[src/rtl/mem_stage_ctrl_pkg.sv]
// Shared types and defaults for the MEM-stage controller: FSM encoding,
// the MEM/WB field bundle and the bubble helper.
package mem_ctrl_pkg;

  typedef enum logic [1:0] {
    ST_IDLE   = 2'd0,
    ST_ACCESS = 2'd1,
    ST_FAULT  = 2'd2
  } state_t;

  localparam logic [31:0] BUBBLE_PC_DEF = 32'hFFFF_FFFF;
  localparam int unsigned TIMEOUT_DEF   = 16;

  typedef struct packed {
    logic        valid;
    logic        reg_write;
    logic [31:0] data;
    logic [3:0]  dest;
    logic [31:0] pc;
  } mem_wb_t;

  // A bubble keeps data/dest from the previous contents so they do not toggle.
  function automatic mem_wb_t bubble_of(input mem_wb_t prev, input logic [31:0] bubble_pc);
    mem_wb_t b;
    b           = prev;
    b.valid     = 1'b0;
    b.reg_write = 1'b0;
    b.pc        = bubble_pc;
    return b;
  endfunction

endpackage

[src/rtl/mem_stage_ctrl_if.sv]
// Data-memory request/ready bus between the MEM-stage controller and memory.
interface mem_stage_ctrl_if;
  logic        dmem_req;
  logic        dmem_we;
  logic [31:0] dmem_addr;
  logic [31:0] dmem_wdata;
  logic        dmem_ready;
  logic        dmem_err;
  logic [31:0] dmem_rdata;

  modport master (
    output dmem_req, dmem_we, dmem_addr, dmem_wdata,
    input  dmem_ready, dmem_err, dmem_rdata
  );

  modport slave (
    input  dmem_req, dmem_we, dmem_addr, dmem_wdata,
    output dmem_ready, dmem_err, dmem_rdata
  );
endinterface

[src/rtl/mem_stage_ctrl_access_timer.sv]
// Counts ACCESS cycles; expired flags the last cycle allowed before a timeout.
module access_timer
  import mem_ctrl_pkg::*;
#(
  parameter int unsigned TIMEOUT = TIMEOUT_DEF
) (
  input  logic clk,
  input  logic reset_n,
  input  logic clr,
  input  logic inc,
  output logic expired
);

  localparam logic [7:0] LIMIT = 8'(TIMEOUT - 1);

  logic [7:0] count_r;

  // Clear on issue, count up while the access is outstanding.
  always_ff @(posedge clk or negedge reset_n) begin
    if (!reset_n) begin
      count_r <= 8'd0;
    end else if (clr) begin
      count_r <= 8'd0;
    end else if (inc) begin
      count_r <= count_r + 8'd1;
    end else begin
      count_r <= count_r;
    end
  end

  assign expired = (count_r == LIMIT);

endmodule

[src/rtl/mem_stage_ctrl.sv]
// MEM-stage controller: issues data-memory accesses, stalls upstream while they
// are outstanding, drives the MEM/WB register and latches sticky faults.
module mem_stage_ctrl
  import mem_ctrl_pkg::*;
#(
  parameter int unsigned TIMEOUT   = TIMEOUT_DEF,
  parameter logic [31:0] BUBBLE_PC = BUBBLE_PC_DEF
) (
  input  logic                    clk,
  input  logic                    reset_n,
  input  logic                    mem_read,
  input  logic                    mem_write,
  input  logic                    reg_write,
  input  logic                    wb_sel,
  input  logic [31:0]             alu_result,
  input  logic [31:0]             store_data,
  input  logic [3:0]              dest_reg,
  input  logic [31:0]             pc,
  mem_stage_ctrl_if.master        dmem,
  output logic                    stall,
  output logic                    wb_valid,
  output logic                    wb_reg_write,
  output logic [31:0]             wb_data,
  output logic [3:0]              wb_dest,
  output logic [31:0]             wb_pc,
  output logic                    fault,
  output logic [31:0]             fault_pc
);

  state_t      state_r, next_state_s;
  logic        req_r, we_r;
  logic [31:0] addr_r, wdata_r;
  logic [3:0]  lat_dest_r;
  logic        lat_reg_write_r, lat_wb_sel_r;
  logic [31:0] lat_pc_r;
  mem_wb_t     wb_r, wb_next_s;
  logic        fault_r;
  logic [31:0] fault_pc_r;

  logic slot_valid_s, mem_op_s, done_ok_s, done_err_s, expired_s;
  logic issue_s, finish_s, set_fault_s, timer_clr_s, timer_inc_s, stall_s;

  assign slot_valid_s = (pc != BUBBLE_PC);
  assign mem_op_s     = slot_valid_s & (mem_read | mem_write);
  assign done_ok_s    = dmem.dmem_ready & ~dmem.dmem_err;
  assign done_err_s   = dmem.dmem_ready & dmem.dmem_err;

  access_timer #(.TIMEOUT(TIMEOUT)) u_timer (
    .clk     (clk),
    .reset_n (reset_n),
    .clr     (timer_clr_s),
    .inc     (timer_inc_s),
    .expired (expired_s)
  );

  // State register.
  always_ff @(posedge clk or negedge reset_n) begin
    if (!reset_n) begin
      state_r <= ST_IDLE;
    end else begin
      state_r <= next_state_s;
    end
  end

  // Next state, stall and the value headed into MEM/WB.
  always_comb begin
    next_state_s = state_r;
    wb_next_s    = bubble_of(wb_r, BUBBLE_PC);
    stall_s      = 1'b0;
    issue_s      = 1'b0;
    finish_s     = 1'b0;
    set_fault_s  = 1'b0;
    timer_clr_s  = 1'b0;
    timer_inc_s  = 1'b0;
    case (state_r)
      ST_IDLE: begin
        if (mem_op_s) begin
          issue_s      = 1'b1;
          timer_clr_s  = 1'b1;
          stall_s      = 1'b1;
          next_state_s = ST_ACCESS;
        end else if (slot_valid_s) begin
          wb_next_s.valid     = 1'b1;
          wb_next_s.reg_write = reg_write;
          wb_next_s.data      = alu_result;
          wb_next_s.dest      = dest_reg;
          wb_next_s.pc        = pc;
        end else begin
          wb_next_s = bubble_of(wb_r, BUBBLE_PC);
        end
      end
      ST_ACCESS: begin
        timer_inc_s = 1'b1;
        if (done_ok_s) begin
          finish_s            = 1'b1;
          next_state_s        = ST_IDLE;
          wb_next_s.valid     = 1'b1;
          wb_next_s.reg_write = lat_reg_write_r & ~we_r;
          wb_next_s.data      = lat_wb_sel_r ? dmem.dmem_rdata : addr_r;
          wb_next_s.dest      = lat_dest_r;
          wb_next_s.pc        = lat_pc_r;
        end else if (done_err_s | expired_s) begin
          set_fault_s  = 1'b1;
          stall_s      = 1'b1;
          next_state_s = ST_FAULT;
        end else begin
          stall_s = 1'b1;
        end
      end
      ST_FAULT: begin
        stall_s = 1'b1;
      end
      default: begin
        next_state_s = ST_IDLE;
      end
    endcase
  end

  // Bus request and the instruction fields captured at issue.
  always_ff @(posedge clk or negedge reset_n) begin
    if (!reset_n) begin
      req_r           <= 1'b0;
      we_r            <= 1'b0;
      addr_r          <= 32'd0;
      wdata_r         <= 32'd0;
      lat_dest_r      <= 4'd0;
      lat_reg_write_r <= 1'b0;
      lat_wb_sel_r    <= 1'b0;
      lat_pc_r        <= 32'd0;
    end else if (issue_s) begin
      req_r           <= 1'b1;
      we_r            <= mem_write & ~mem_read;
      addr_r          <= alu_result;
      wdata_r         <= store_data;
      lat_dest_r      <= dest_reg;
      lat_reg_write_r <= reg_write;
      lat_wb_sel_r    <= wb_sel;
      lat_pc_r        <= pc;
    end else if (finish_s | set_fault_s) begin
      req_r <= 1'b0;
    end else begin
      req_r <= req_r;
    end
  end

  // MEM/WB register.
  always_ff @(posedge clk or negedge reset_n) begin
    if (!reset_n) begin
      wb_r <= '{valid: 1'b0, reg_write: 1'b0, data: 32'd0, dest: 4'd0, pc: BUBBLE_PC};
    end else begin
      wb_r <= wb_next_s;
    end
  end

  // Sticky fault record; only reset clears it.
  always_ff @(posedge clk or negedge reset_n) begin
    if (!reset_n) begin
      fault_r    <= 1'b0;
      fault_pc_r <= 32'd0;
    end else if (set_fault_s) begin
      fault_r    <= 1'b1;
      fault_pc_r <= lat_pc_r;
    end else begin
      fault_r    <= fault_r;
      fault_pc_r <= fault_pc_r;
    end
  end

  assign dmem.dmem_req   = req_r;
  assign dmem.dmem_we    = we_r;
  assign dmem.dmem_addr  = addr_r;
  assign dmem.dmem_wdata = wdata_r;

  assign stall        = reset_n & stall_s;
  assign wb_valid     = wb_r.valid;
  assign wb_reg_write = wb_r.reg_write;
  assign wb_data      = wb_r.data;
  assign wb_dest      = wb_r.dest;
  assign wb_pc        = wb_r.pc;
  assign fault        = fault_r;
  assign fault_pc     = fault_pc_r;

endmodule

[src/flat_wrapper.sv]
// flat-port wrapper written by rule: the top's interface ports become plain ports
module mem_stage_ctrl_flat import mem_ctrl_pkg::*;
#(
  parameter int unsigned TIMEOUT   = TIMEOUT_DEF,
  parameter logic [31:0] BUBBLE_PC = BUBBLE_PC_DEF
)
  (clk, reset_n, mem_read, mem_write, reg_write, wb_sel, alu_result, store_data, dest_reg, pc, stall, wb_valid, wb_reg_write, wb_data, wb_dest, wb_pc, fault, fault_pc, dmem_dmem_req, dmem_dmem_we, dmem_dmem_addr, dmem_dmem_wdata, dmem_dmem_ready, dmem_dmem_err, dmem_dmem_rdata);
  mem_stage_ctrl_if dmem_i ();
  input  logic clk;
  input  logic reset_n;
  input  logic mem_read;
  input  logic mem_write;
  input  logic reg_write;
  input  logic wb_sel;
  input  logic [31:0] alu_result;
  input  logic [31:0] store_data;
  input  logic [3:0] dest_reg;
  input  logic [31:0] pc;
  output logic stall;
  output logic wb_valid;
  output logic wb_reg_write;
  output logic [31:0] wb_data;
  output logic [3:0] wb_dest;
  output logic [31:0] wb_pc;
  output logic fault;
  output logic [31:0] fault_pc;
  output wire logic [$bits(dmem_i.dmem_req)-1:0] dmem_dmem_req;
  output wire logic [$bits(dmem_i.dmem_we)-1:0] dmem_dmem_we;
  output wire logic [$bits(dmem_i.dmem_addr)-1:0] dmem_dmem_addr;
  output wire logic [$bits(dmem_i.dmem_wdata)-1:0] dmem_dmem_wdata;
  input wire logic [$bits(dmem_i.dmem_ready)-1:0] dmem_dmem_ready;
  input wire logic [$bits(dmem_i.dmem_err)-1:0] dmem_dmem_err;
  input wire logic [$bits(dmem_i.dmem_rdata)-1:0] dmem_dmem_rdata;
  assign dmem_dmem_req = dmem_i.dmem_req;
  assign dmem_dmem_we = dmem_i.dmem_we;
  assign dmem_dmem_addr = dmem_i.dmem_addr;
  assign dmem_dmem_wdata = dmem_i.dmem_wdata;
  assign dmem_i.dmem_ready = dmem_dmem_ready;
  assign dmem_i.dmem_err = dmem_dmem_err;
  assign dmem_i.dmem_rdata = dmem_dmem_rdata;
  mem_stage_ctrl #(.TIMEOUT(TIMEOUT), .BUBBLE_PC(BUBBLE_PC)) u_core (.clk(clk), .reset_n(reset_n), .mem_read(mem_read), .mem_write(mem_write), .reg_write(reg_write), .wb_sel(wb_sel), .alu_result(alu_result), .store_data(store_data), .dest_reg(dest_reg), .pc(pc), .dmem(dmem_i), .stall(stall), .wb_valid(wb_valid), .wb_reg_write(wb_reg_write), .wb_data(wb_data), .wb_dest(wb_dest), .wb_pc(wb_pc), .fault(fault), .fault_pc(fault_pc));
endmodule
[config.mk]
export PLATFORM = ihp-sg13g2
export DESIGN_NAME = mem_stage_ctrl_flat
export DESIGN_NICKNAME = d
export VERILOG_FILES = /design/src/rtl/mem_stage_ctrl_pkg.sv /design/src/rtl/mem_stage_ctrl_if.sv /design/src/rtl/mem_stage_ctrl_access_timer.sv /design/src/rtl/mem_stage_ctrl.sv /design/src/flat_wrapper.sv
export SDC_FILE = /design/constraint.sdc
export NUM_CORES = 1
export LEC_CHECK = 0
export BUFFER_PORTS_ARGS = -buffer_cell sg13g2_buf_2
export CAP_MARGIN = 5
export CORE_AREA = 20 20 210 213
export CTS_BUF_LIST = sg13g2_buf_16
export DETAILED_ROUTE_END_ITERATION = 6
export DIE_AREA = 0 0 230 233
export PLACE_DENSITY_LB_ADDON = 0.3
export SLEW_MARGIN = 20
export SYNTH_ARGS = -nofsm -noshare
export SYNTH_HDL_FRONTEND = slang
export SYNTH_HIERARCHICAL = 1
export SYNTH_SLANG_ARGS = --single-unit
export TNS_END_PERCENT = 20
[constraint.sdc]
create_clock -name clk -period 1.1 [get_ports clk]
set_input_delay 0.165 -clock clk [delete_from_list [all_inputs] [get_ports clk]]
set_output_delay 0.165 -clock clk [all_outputs]
set_load 0.03 [all_outputs]
[ihp-sg13g2_excerpts/config.mk]
# Some lines of ihp-sg13g2/config.mk
# A value set with ?= is a default, which the design's own settings replace.
export DONT_USE_CELLS += \
sg13g2_lgcp_1 \
sg13g2_sighold \
sg13g2_slgcp_1 \
sg13g2_dfrbp_2
export MIN_ROUTING_LAYER    ?= Metal2
export MAX_ROUTING_LAYER    ?= Metal5
[ihp-sg13g2_excerpts/tech.lef]
# Some lines of ihp-sg13g2/lef/sg13g2_tech.lef
LAYER Metal2
  TYPE ROUTING ;
  DIRECTION VERTICAL ;
  PITCH 0.48 ;
  WIDTH 0.20 ;
END Metal2
LAYER Metal3
  TYPE ROUTING ;
  DIRECTION HORIZONTAL ;
  PITCH 0.42 ;
  WIDTH 0.20 ;
END Metal3
LAYER Metal4
  TYPE ROUTING ;
  DIRECTION VERTICAL ;
  PITCH 0.48 ;
  WIDTH 0.20 ;
END Metal4
LAYER Metal5
  TYPE ROUTING ;
  DIRECTION HORIZONTAL ;
  PITCH 0.42 ;
  WIDTH 0.20 ;
END Metal5
# Some lines of ihp-sg13g2/lef/sg13g2_stdcell.lef
SITE CoreSite
  CLASS CORE ;
  SIZE 0.48 BY 3.78 ;
END CoreSite
[ihp-sg13g2_excerpts/setRC.tcl]
# Some lines of ihp-sg13g2/setRC.tcl
# Resistance in kohm and capacitance in pF, per um of wire. Final timing uses extracted values instead.
set_layer_rc -layer Metal2 -resistance 2.53519E-03 -capacitance 1.69121E-04
set_layer_rc -layer Metal3 -resistance 1.54329E-03 -capacitance 1.82832E-04
set_layer_rc -layer Metal4 -resistance 6.31424E-04 -capacitance 1.66454E-04
set_layer_rc -layer Metal5 -resistance 6.84051E-04 -capacitance 8.57431E-05
set_wire_rc -signal -resistance 2.07259E-03 -capacitance 1.73072E-04
set_wire_rc -clock -resistance 2.48603E-03 -capacitance 1.44812E-04
[ihp-sg13g2_excerpts/cells.lib]
/* An excerpt, not the whole library; the values are those that the flow read. It holds, for a
   selection of cell families, the type with the most total area after synthesis. It also covers
   part of the worst setup path after layout. Delay tables are given for some arcs of that path, cut
   to the rows and columns near its slews and loads. Where several tables fit an arc's edges, the
   slowest sets its delay; tables that set no delay on this path are left out. Other cells,
   attributes and tables are omitted. */
/* ihp-sg13g2/lib/sg13g2_stdcell_typ_1p20V_25C.lib */
library (sg13g2_stdcell_typ_1p20V_25C) {
  delay_model : table_lookup;
  capacitive_load_unit (1,pf);
  leakage_power_unit : "1pW";
  time_unit : "1ns";
  voltage_unit : "1V";
  input_threshold_pct_fall : 50;
  input_threshold_pct_rise : 50;
  nom_temperature : 25;
  nom_voltage : 1.2;
  output_threshold_pct_fall : 50;
  output_threshold_pct_rise : 50;
  slew_lower_threshold_pct_fall : 20;
  slew_lower_threshold_pct_rise : 20;
  slew_upper_threshold_pct_fall : 80;
  slew_upper_threshold_pct_rise : 80;
  operating_conditions (sg13g2_stdcell_typ_1p20V_25C) {
    process : 1;
    temperature : 25;
    voltage : 1.2;
  }
  lu_table_template (TIMING_DELAY_7x7ds1) {
    variable_1 : input_net_transition;
    variable_2 : total_output_net_capacitance;
  }
  cell (sg13g2_a22oi_1) {
    area : 10.8486;
    cell_leakage_power : 138.865;
    pin (Y) {
      direction : "output";
      function : "!((A1*A2)+(B1*B2))";
      max_capacitance : 0.3;
    }
    pin (A1) {
      direction : "input";
      capacitance : 0.00310361;
    }
    pin (A2) {
      direction : "input";
      capacitance : 0.00309569;
    }
    pin (B1) {
      direction : "input";
      capacitance : 0.00303787;
    }
    pin (B2) {
      direction : "input";
      capacitance : 0.00301539;
    }
  }
  cell (sg13g2_and2_2) {
    area : 10.8864;
    pin (X) {
      direction : "output";
      function : "(A*B)";
      max_capacitance : 0.6;
      timing () {
        related_pin : "B";
        timing_sense : positive_unate;
        timing_type : combinational;
        cell_rise (TIMING_DELAY_7x7ds1) {
          index_1 ("0.174, 0.3294");
          index_2 ("0.001, 0.0468");
          values ( \
            "0.144608, 0.224905", \
            "0.181627, 0.265615" \
          );
        }
      }
    }
    pin (A) {
      direction : "input";
      capacitance : 0.00253864;
    }
    pin (B) {
      direction : "input";
      capacitance : 0.00255322;
    }
  }
  cell (sg13g2_buf_8) {
    area : 23.5872;
    pin (X) {
      direction : "output";
      function : "A";
      max_capacitance : 2.4;
      timing () {
        related_pin : "A";
        timing_sense : positive_unate;
        timing_type : combinational;
        cell_rise (TIMING_DELAY_7x7ds1) {
          index_1 ("0.0186, 0.0966");
          index_2 ("0.001, 0.1872");
          values ( \
            "0.0558704, 0.128711", \
            "0.0936785, 0.167695" \
          );
        }
      }
    }
    pin (A) {
      direction : "input";
      capacitance : 0.00856578;
    }
  }
  cell (sg13g2_dfrbpq_1) {
    area : 48.9888;
    cell_leakage_power : 510.516;
    pin (Q) {
      direction : "output";
      function : "IQ";
      max_capacitance : 0.3;
    }
    pin (CLK) {
      direction : "input";
      capacitance : 0.00276968;
    }
    pin (D) {
      direction : "input";
      capacitance : 0.00141962;
    }
    pin (RESET_B) {
      direction : "input";
      capacitance : 0.00508666;
    }
    ff (IQ,IQN) {
      clear : "RESET_B'";
      clocked_on : "CLK";
      next_state : "D";
    }
  }
  cell (sg13g2_mux2_1) {
    area : 18.144;
    cell_leakage_power : 246.339;
    pin (X) {
      direction : "output";
      function : "(!S*A0)+(S*A1)";
      max_capacitance : 0.3;
      timing () {
        related_pin : "S";
        timing_sense : negative_unate;
        timing_type : combinational;
        when : "(A0 * !A1)";
        cell_rise (TIMING_DELAY_7x7ds1) {
          index_1 ("0.0186, 0.0966");
          index_2 ("0.001, 0.0234");
          values ( \
            "0.115562, 0.184804", \
            "0.148863, 0.218209" \
          );
        }
      }
    }
    pin (A0) {
      direction : "input";
      capacitance : 0.00278055;
    }
    pin (A1) {
      direction : "input";
      capacitance : 0.00288461;
    }
    pin (S) {
      direction : "input";
      capacitance : 0.00505031;
    }
  }
  cell (sg13g2_nand4_1) {
    area : 10.8864;
    pin (Y) {
      direction : "output";
      function : "!(A*B*C*D)";
      max_capacitance : 0.3;
      timing () {
        related_pin : "D";
        timing_sense : negative_unate;
        timing_type : combinational;
        cell_fall (TIMING_DELAY_7x7ds1) {
          index_1 ("0.0186, 0.0966, 0.174");
          index_2 ("0.001, 0.0234, 0.039");
          values ( \
            "0.0829563, 0.26089, 0.383439", \
            "0.108794, 0.289985, 0.412895", \
            "0.1265, 0.313436, 0.436884" \
          );
        }
      }
    }
    pin (A) {
      direction : "input";
      capacitance : 0.00287103;
    }
    pin (B) {
      direction : "input";
      capacitance : 0.00301034;
    }
    pin (C) {
      direction : "input";
      capacitance : 0.00302907;
    }
    pin (D) {
      direction : "input";
      capacitance : 0.00299934;
    }
  }
  cell (sg13g2_nor4_2) {
    area : 21.7728;
    pin (Y) {
      direction : "output";
      function : "!(A+B+C+D)";
      max_capacitance : 0.6;
      timing () {
        related_pin : "C";
        timing_sense : negative_unate;
        timing_type : combinational;
        cell_rise (TIMING_DELAY_7x7ds1) {
          index_1 ("0.0186, 0.0966");
          index_2 ("0.001, 0.0468");
          values ( \
            "0.0914896, 0.366506", \
            "0.115165, 0.392629" \
          );
        }
      }
    }
    pin (A) {
      direction : "input";
      capacitance : 0.00575888;
    }
    pin (B) {
      direction : "input";
      capacitance : 0.00571716;
    }
    pin (C) {
      direction : "input";
      capacitance : 0.00567206;
    }
    pin (D) {
      direction : "input";
      capacitance : 0.00553397;
    }
  }
  cell (sg13g2_o21ai_1) {
    area : 9.072;
    cell_leakage_power : 126.64;
    pin (Y) {
      direction : "output";
      function : "!((A1+A2)*B1)";
      max_capacitance : 0.3;
    }
    pin (A1) {
      direction : "input";
      capacitance : 0.00337155;
    }
    pin (A2) {
      direction : "input";
      capacitance : 0.0033406;
    }
    pin (B1) {
      direction : "input";
      capacitance : 0.00320963;
    }
  }
  cell (sg13g2_or4_2) {
    area : 16.3296;
    pin (X) {
      direction : "output";
      function : "(A+B+C+D)";
      max_capacitance : 0.6;
      timing () {
        related_pin : "D";
        timing_sense : positive_unate;
        timing_type : combinational;
        cell_rise (TIMING_DELAY_7x7ds1) {
          index_1 ("0.0186, 0.0966");
          index_2 ("0.001, 0.0468");
          values ( \
            "0.0671409, 0.139504", \
            "0.108455, 0.182004" \
          );
        }
      }
    }
    pin (A) {
      direction : "input";
      capacitance : 0.00256792;
    }
    pin (B) {
      direction : "input";
      capacitance : 0.00249513;
    }
    pin (C) {
      direction : "input";
      capacitance : 0.0024635;
    }
    pin (D) {
      direction : "input";
      capacitance : 0.00237806;
    }
  }
}
## Use of the excerpt's cells after synthesis

Instances and area:

| cell | count | area (um2) |
|---|---|---|
| dfrbpq_1 | 217 | 10630.6 |
| mux2_1 | 157 | 2848.6 |
| o21ai_1 | 70 | 635.0 |
| a22oi_1 | 37 | 401.4 |
| buf_8 | 9 | 212.3 |
| nand4_1 | 11 | 119.8 |
| nor4_2 | 2 | 43.5 |
| or4_2 | 1 | 16.3 |
| and2_2 | 1 | 10.9 |
| types not in the excerpt (25) | 201 | 1828.9 |
| all cells | 706 | 16747.3 |

## Cell delays on the worst setup path of the routed design

Extracted parasitics: loads include the wires, and delays are computed at the effective capacitance, not at the whole load.

- Path type: input port to flip-flop
- Arrival at the input port: 0.1650 ns

Arcs:

| cell | arc | edge in and out | wire delay to the input (ns) | input slew (ns) | load capacitance (pF) | cell delay (ns) | output arrival (ns) |
|---|---|---|---|---|---|---|---|
| buf_16 | A to X | rise to rise | 0.0003 | 0.0006 | 0.0082 | 0.0487 | 0.2140 |
| nand4_1 | D to Y | rise to fall | 0.0001 | 0.0153 | 0.0083 | 0.1401 | 0.3542 |
| buf_4 | A to X | fall to fall | 0.0002 | 0.1227 | 0.0224 | 0.1232 | 0.4775 |
| nor4_2 | C to Y | fall to rise | 0.0008 | 0.0344 | 0.0182 | 0.1996 | 0.6779 |
| and2_2 | B to X | rise to rise | 0.0005 | 0.2080 | 0.0071 | 0.1635 | 0.8419 |
| or4_2 | D to X | rise to rise | 0.0000 | 0.0388 | 0.0134 | 0.0975 | 0.9394 |
| buf_8 | A to X | rise to rise | 0.0001 | 0.0451 | 0.0266 | 0.0786 | 1.0182 |
| buf_16 | A to X | rise to rise | 0.0004 | 0.0272 | 0.0145 | 0.0628 | 1.0814 |
| buf_1 | A to X | rise to rise | 0.0001 | 0.0180 | 0.0251 | 0.1195 | 1.2010 |
| buf_16 | A to X | rise to rise | 0.0007 | 0.1084 | 0.0666 | 0.1103 | 1.3120 |
| inv_16 | A to Y | rise to fall | 0.0008 | 0.0333 | 0.0542 | 0.0305 | 1.3433 |
| buf_16 | A to X | fall to fall | 0.0011 | 0.0198 | 0.0210 | 0.0672 | 1.4116 |
| mux2_1 | S to X | fall to rise | 0.0002 | 0.0199 | 0.0042 | 0.1262 | 1.5380 |

- Arrival time: 1.5381 ns
- Required time: 1.2242 ns
- Path slack: -0.3138 ns

==> metrics.md <==
| Metric | Value |
|---|---|
| End of the critical path | `u_core/lat_dest_r[3]` |
| Layout cell share with drive strength beyond 1 | `39.3%` |
| Maximum clock path buffer count | `3` |
| Leak | `1010 nW` |
| Worst-skew pair later-pin latency | `240 ps` |
| WL per Instance | `32.4 um` |
| Quantity of I/O buffers inserted on ports | `309` |
| Final net count | `roughly 1.3k` |
| TritonCTS Buffers | `33` |
| Startpoint Class | `input port` |
| Total Routed Length | `~39 mm` |
| Well Taps | `0` |
| CP required | `1220 ps` |
| Slowest-stage cell, CP | `nor4_2` |
| Final WS setup | `-314 ps` |
| Syn_area_per_cell | `23.7 um2` |
| Slew Limit Fails | `0` |
| Worst Path Arrival | `1540 ps` |
| Cell Rows | `50` |
| Peak VDD IR | `23.2 mV` |
| Syn Inst Count | `706` |
| CTS tree | `built` |
| Antenna-violating nets left | `0` |
| Final Critical Period | `~1400 ps` |
| First-pass GRT wire length | `56.4 mm` |
| Violated checks | `negative setup slack` |
| Setup violators final | `198` |
| CTS sink count | `217` |
| Final Util | `about 65%` |
| Initial core utilization | `46.7%` |
| Die X | `around 230 um` |
| Crit path largest cell delay | `~200 ps` |
| Hold-fix buffers at CTS | `0` |
| Ports | `310` |
| FMAX | `707 MHz` |
| Power Density | `1550 nW/um2` |
| Mapped Nets | `846` |
| Final non-filler cell total | `1,196` |
| Kind of critical path | `in2reg` |
| Worst reg-to-reg setup slack | `-140 ps` |
| Sequential share of the synthesized area | `63.5%` |
| Place WS | `-536 ps` |
| RR Endpoint | `u_core/lat_dest_r[0]` |
| Die Area | `53,600 um2` |
| FF-to-FF Start | `u_core/state_r[1]` |
| Worst Path Max Fanout | `7` |
| Pins over their fanout limit | `0` |
| Power, Total | `36.2 mW` |
| Status | `complete, but fails checks` |
| Initial DRC Count | `slightly above 300` |
| DP Wirelength | `~31 mm` |
| Worst Hold Class | `in2reg` |
| Post-Syn Area | `around 17,000 um2` |
| Slew margin rel. | `between 90% and 100%` |
| Post-synth top flop | `dfrbpq_1` |
| GRT Total Usage | `9.22%` |
| Tcrit/Tclk final | `129%` |
| Core Box Area | `between 30,000 and 40,000 um2` |
| Initial antenna violation count | `0` |
| DRT Pass-1 Iters | `4` |
| Crit path launch | `pc[16]` |
| RSZ-0062 raised after global routing | `true` |
| H-tree levels | `2` |
| Hold Slack | `around 110 ps` |
| Crit path top cell by count | `buf_16` |
| Worst clock skew | `5.30 ps` |
| Clock Root Buffer | `buf_16` |
| Nature of the critical path endpoint | `register` |
| Reg2Reg Depth | `8` |
| Vias/cell | `5.75` |
| Synth warnings | `5` |
| Number of global-route vias before repair | `7,563` |
| Worst-path clk slew | `20 ps` |
| Die height | `approximately 230 um` |
| Distinct cells, synth | `34` |
| MaxCap Viol Count | `0` |
| Largest net degree at the start of global routing | `9` |
| Routability-driven placement congestion ratio | `between 0.6 and 0.7` |
| Count of final hold-check violations | `0` |
| Inst Count DP | `around 1.2k` |
| Antenna cells | `0` |
| Crit path cell chain | `buf_16, nand4_1, buf_4, nor4_2, and2_2, or4_2, buf_8, buf_16, buf_1, buf_16, inv_16, buf_16, mux2_1` |
| Syn-to-layout area delta | `39.0%` |
| Overflow after GRT | `0` |
| Via count | `6,882` |
| Seq cells post-synth | `217` |
| Worst-Margin Slew | `227 ps` |
| # DRC | `0` |
-- sequential cells by signal, summed over array words and instances (netlist names), 2 cells and up --
signal,cells
u_core/lat_dest_r,4
u_core/dmem.dmem_addr,32
u_core/fault_pc,32
u_core/u_timer/count_r,8
u_core/wb_pc,32
u_core/lat_pc_r,32
u_core/wb_data,32
u_core/wb_dest,4
u_core/dmem.dmem_wdata,32
u_core/state_r,2
-- cell type report --
| type | instances | area, um2 |
|---|---|---|
| Clock buffer | 34 | 1540 |
| Clock inverter | 1 | 5.44 |
| Timing Repair Buffer | 495 | 5540 |
| Sequential cell | 217 | 10600 |
| Inverter | 73 | 426 |
| Multi-Input combinational cell | 376 | 5130 |
| Fill cell | 1642 | 12600 |
-- metrics by stage --
stage	cell area (um2)	TNS, ps
2_1_floorplan	16800	-5390
3_3_place_gp	21100	-71370
3_5_place_dp	21200	-78220
4_1_cts	23000	-29750
5_1_grt	23300	-53510
6_report	23300	-33130
-- cell usage in the layout (no fill, tap or decap), drive strengths merged, types with 2 or more instances in the layout --
| cell | Yosys | layout |
|---|---|---|
| xor2 | 3 | 3 |
| and2 | 2 | 2 |
| nor2b | 2 | 2 |
| nand3b | 3 | 3 |
| or2 | 2 | 2 |
| mux2 | 167 | 167 |
| a21oi | 10 | 10 |
| nand3 | 3 | 3 |
| a22oi | 37 | 37 |
| inv | 73 | 74 |
| nor2 | 13 | 13 |
| buf | 39 | 529 |
| o21ai | 70 | 70 |
| nand2 | 7 | 7 |
| nor4 | 3 | 3 |
| dfrbpq | 217 | 217 |
| nand2b | 33 | 33 |
| or3 | 3 | 3 |
| nand4 | 11 | 11 |
| nor3 | 4 | 4 |
-- how the worst min path moves through the flow --
stage,slack [ps],startpoint,to,depth (start not counted)
final,110,store_data[19],u_core/dmem.dmem_wdata[19],2
after floorplan,240,mem_read,u_core/dmem.dmem_we,1
after global routing,80,store_data[16],u_core/dmem.dmem_wdata[16],2
after global placement,270,u_core/fault,u_core/fault,1
after CTS,90,store_data[30],u_core/dmem.dmem_wdata[30],2
after detailed placement,280,u_core/fault,u_core/fault,1
-- timing repair --
action	in CTS	in global routing
setup buffers	7	7
pin swaps	7	9
resized for setup	27	28
endpoints found under the setup margin	212	214
-- routing by layer --
layer   global-route usage, %  vias up  routed length [um]  part of all wire, %
Metal1                      -     3607                   -                    -
Metal2                   21.6     3191               20200                   52
Metal3                   15.8       82               18000                   47
Metal4                      0        2                 526                  1.4
Metal5                      0        -                   3               0.0078
-- synthesized netlist by cell type, types with 2 or more instances --
master | n | area share (%)
a21oi_1 | 10 | 0.54
a22oi_1 | 37 | 2.4
buf_1 | 8 | 0.35
buf_16 | 2 | 0.54
buf_2 | 11 | 0.60
buf_4 | 9 | 0.78
buf_8 | 9 | 1.3
dfrbpq_1 | 217 | 63
inv_1 | 72 | 2.3
mux2_1 | 157 | 17
mux2_2 | 10 | 1.2
nand2_1 | 7 | 0.30
nand2b_1 | 33 | 1.8
nand3_1 | 3 | 0.16
nand3b_1 | 3 | 0.23
nand4_1 | 11 | 0.72
nor2_1 | 12 | 0.52
nor2b_1 | 2 | 0.11
nor3_1 | 4 | 0.22
nor4_2 | 2 | 0.26
o21ai_1 | 70 | 3.8
or3_1 | 3 | 0.23
xor2_1 | 3 | 0.26
-- critical path, delay by kind of cell --
kind / cells / cell delay (ps)
buffers and inverters: 8 / 640
and+or+nand+nor: 4 / 600
muxes: 1 / 130
-- power breakdown --
| part | internal, mW | total [mW] | switching [mW] |
|---|---|---|---|
| sequential | 15.5 | 16.9 | 1.39 |
| clock | 4.50 | 6.74 | 2.25 |
| combinational | 6.50 | 12.5 | 6.02 |
| total | 26.5 | 36.2 | 9.66 |
-- logic make-up (layout without fill, tap and decap cells) --
family          count (synthesis)  count (layout)  synth area share, %
compound gates                117             117                 6.73
buf+inv                       113             603                 6.16
mux                           167             167                 18.2
simple gates                   88              88                 5.08
flops                         217             217                 63.5
xor+xnor                        4               4                0.347
Note: power is estimated with default switching activity, not from simulation.
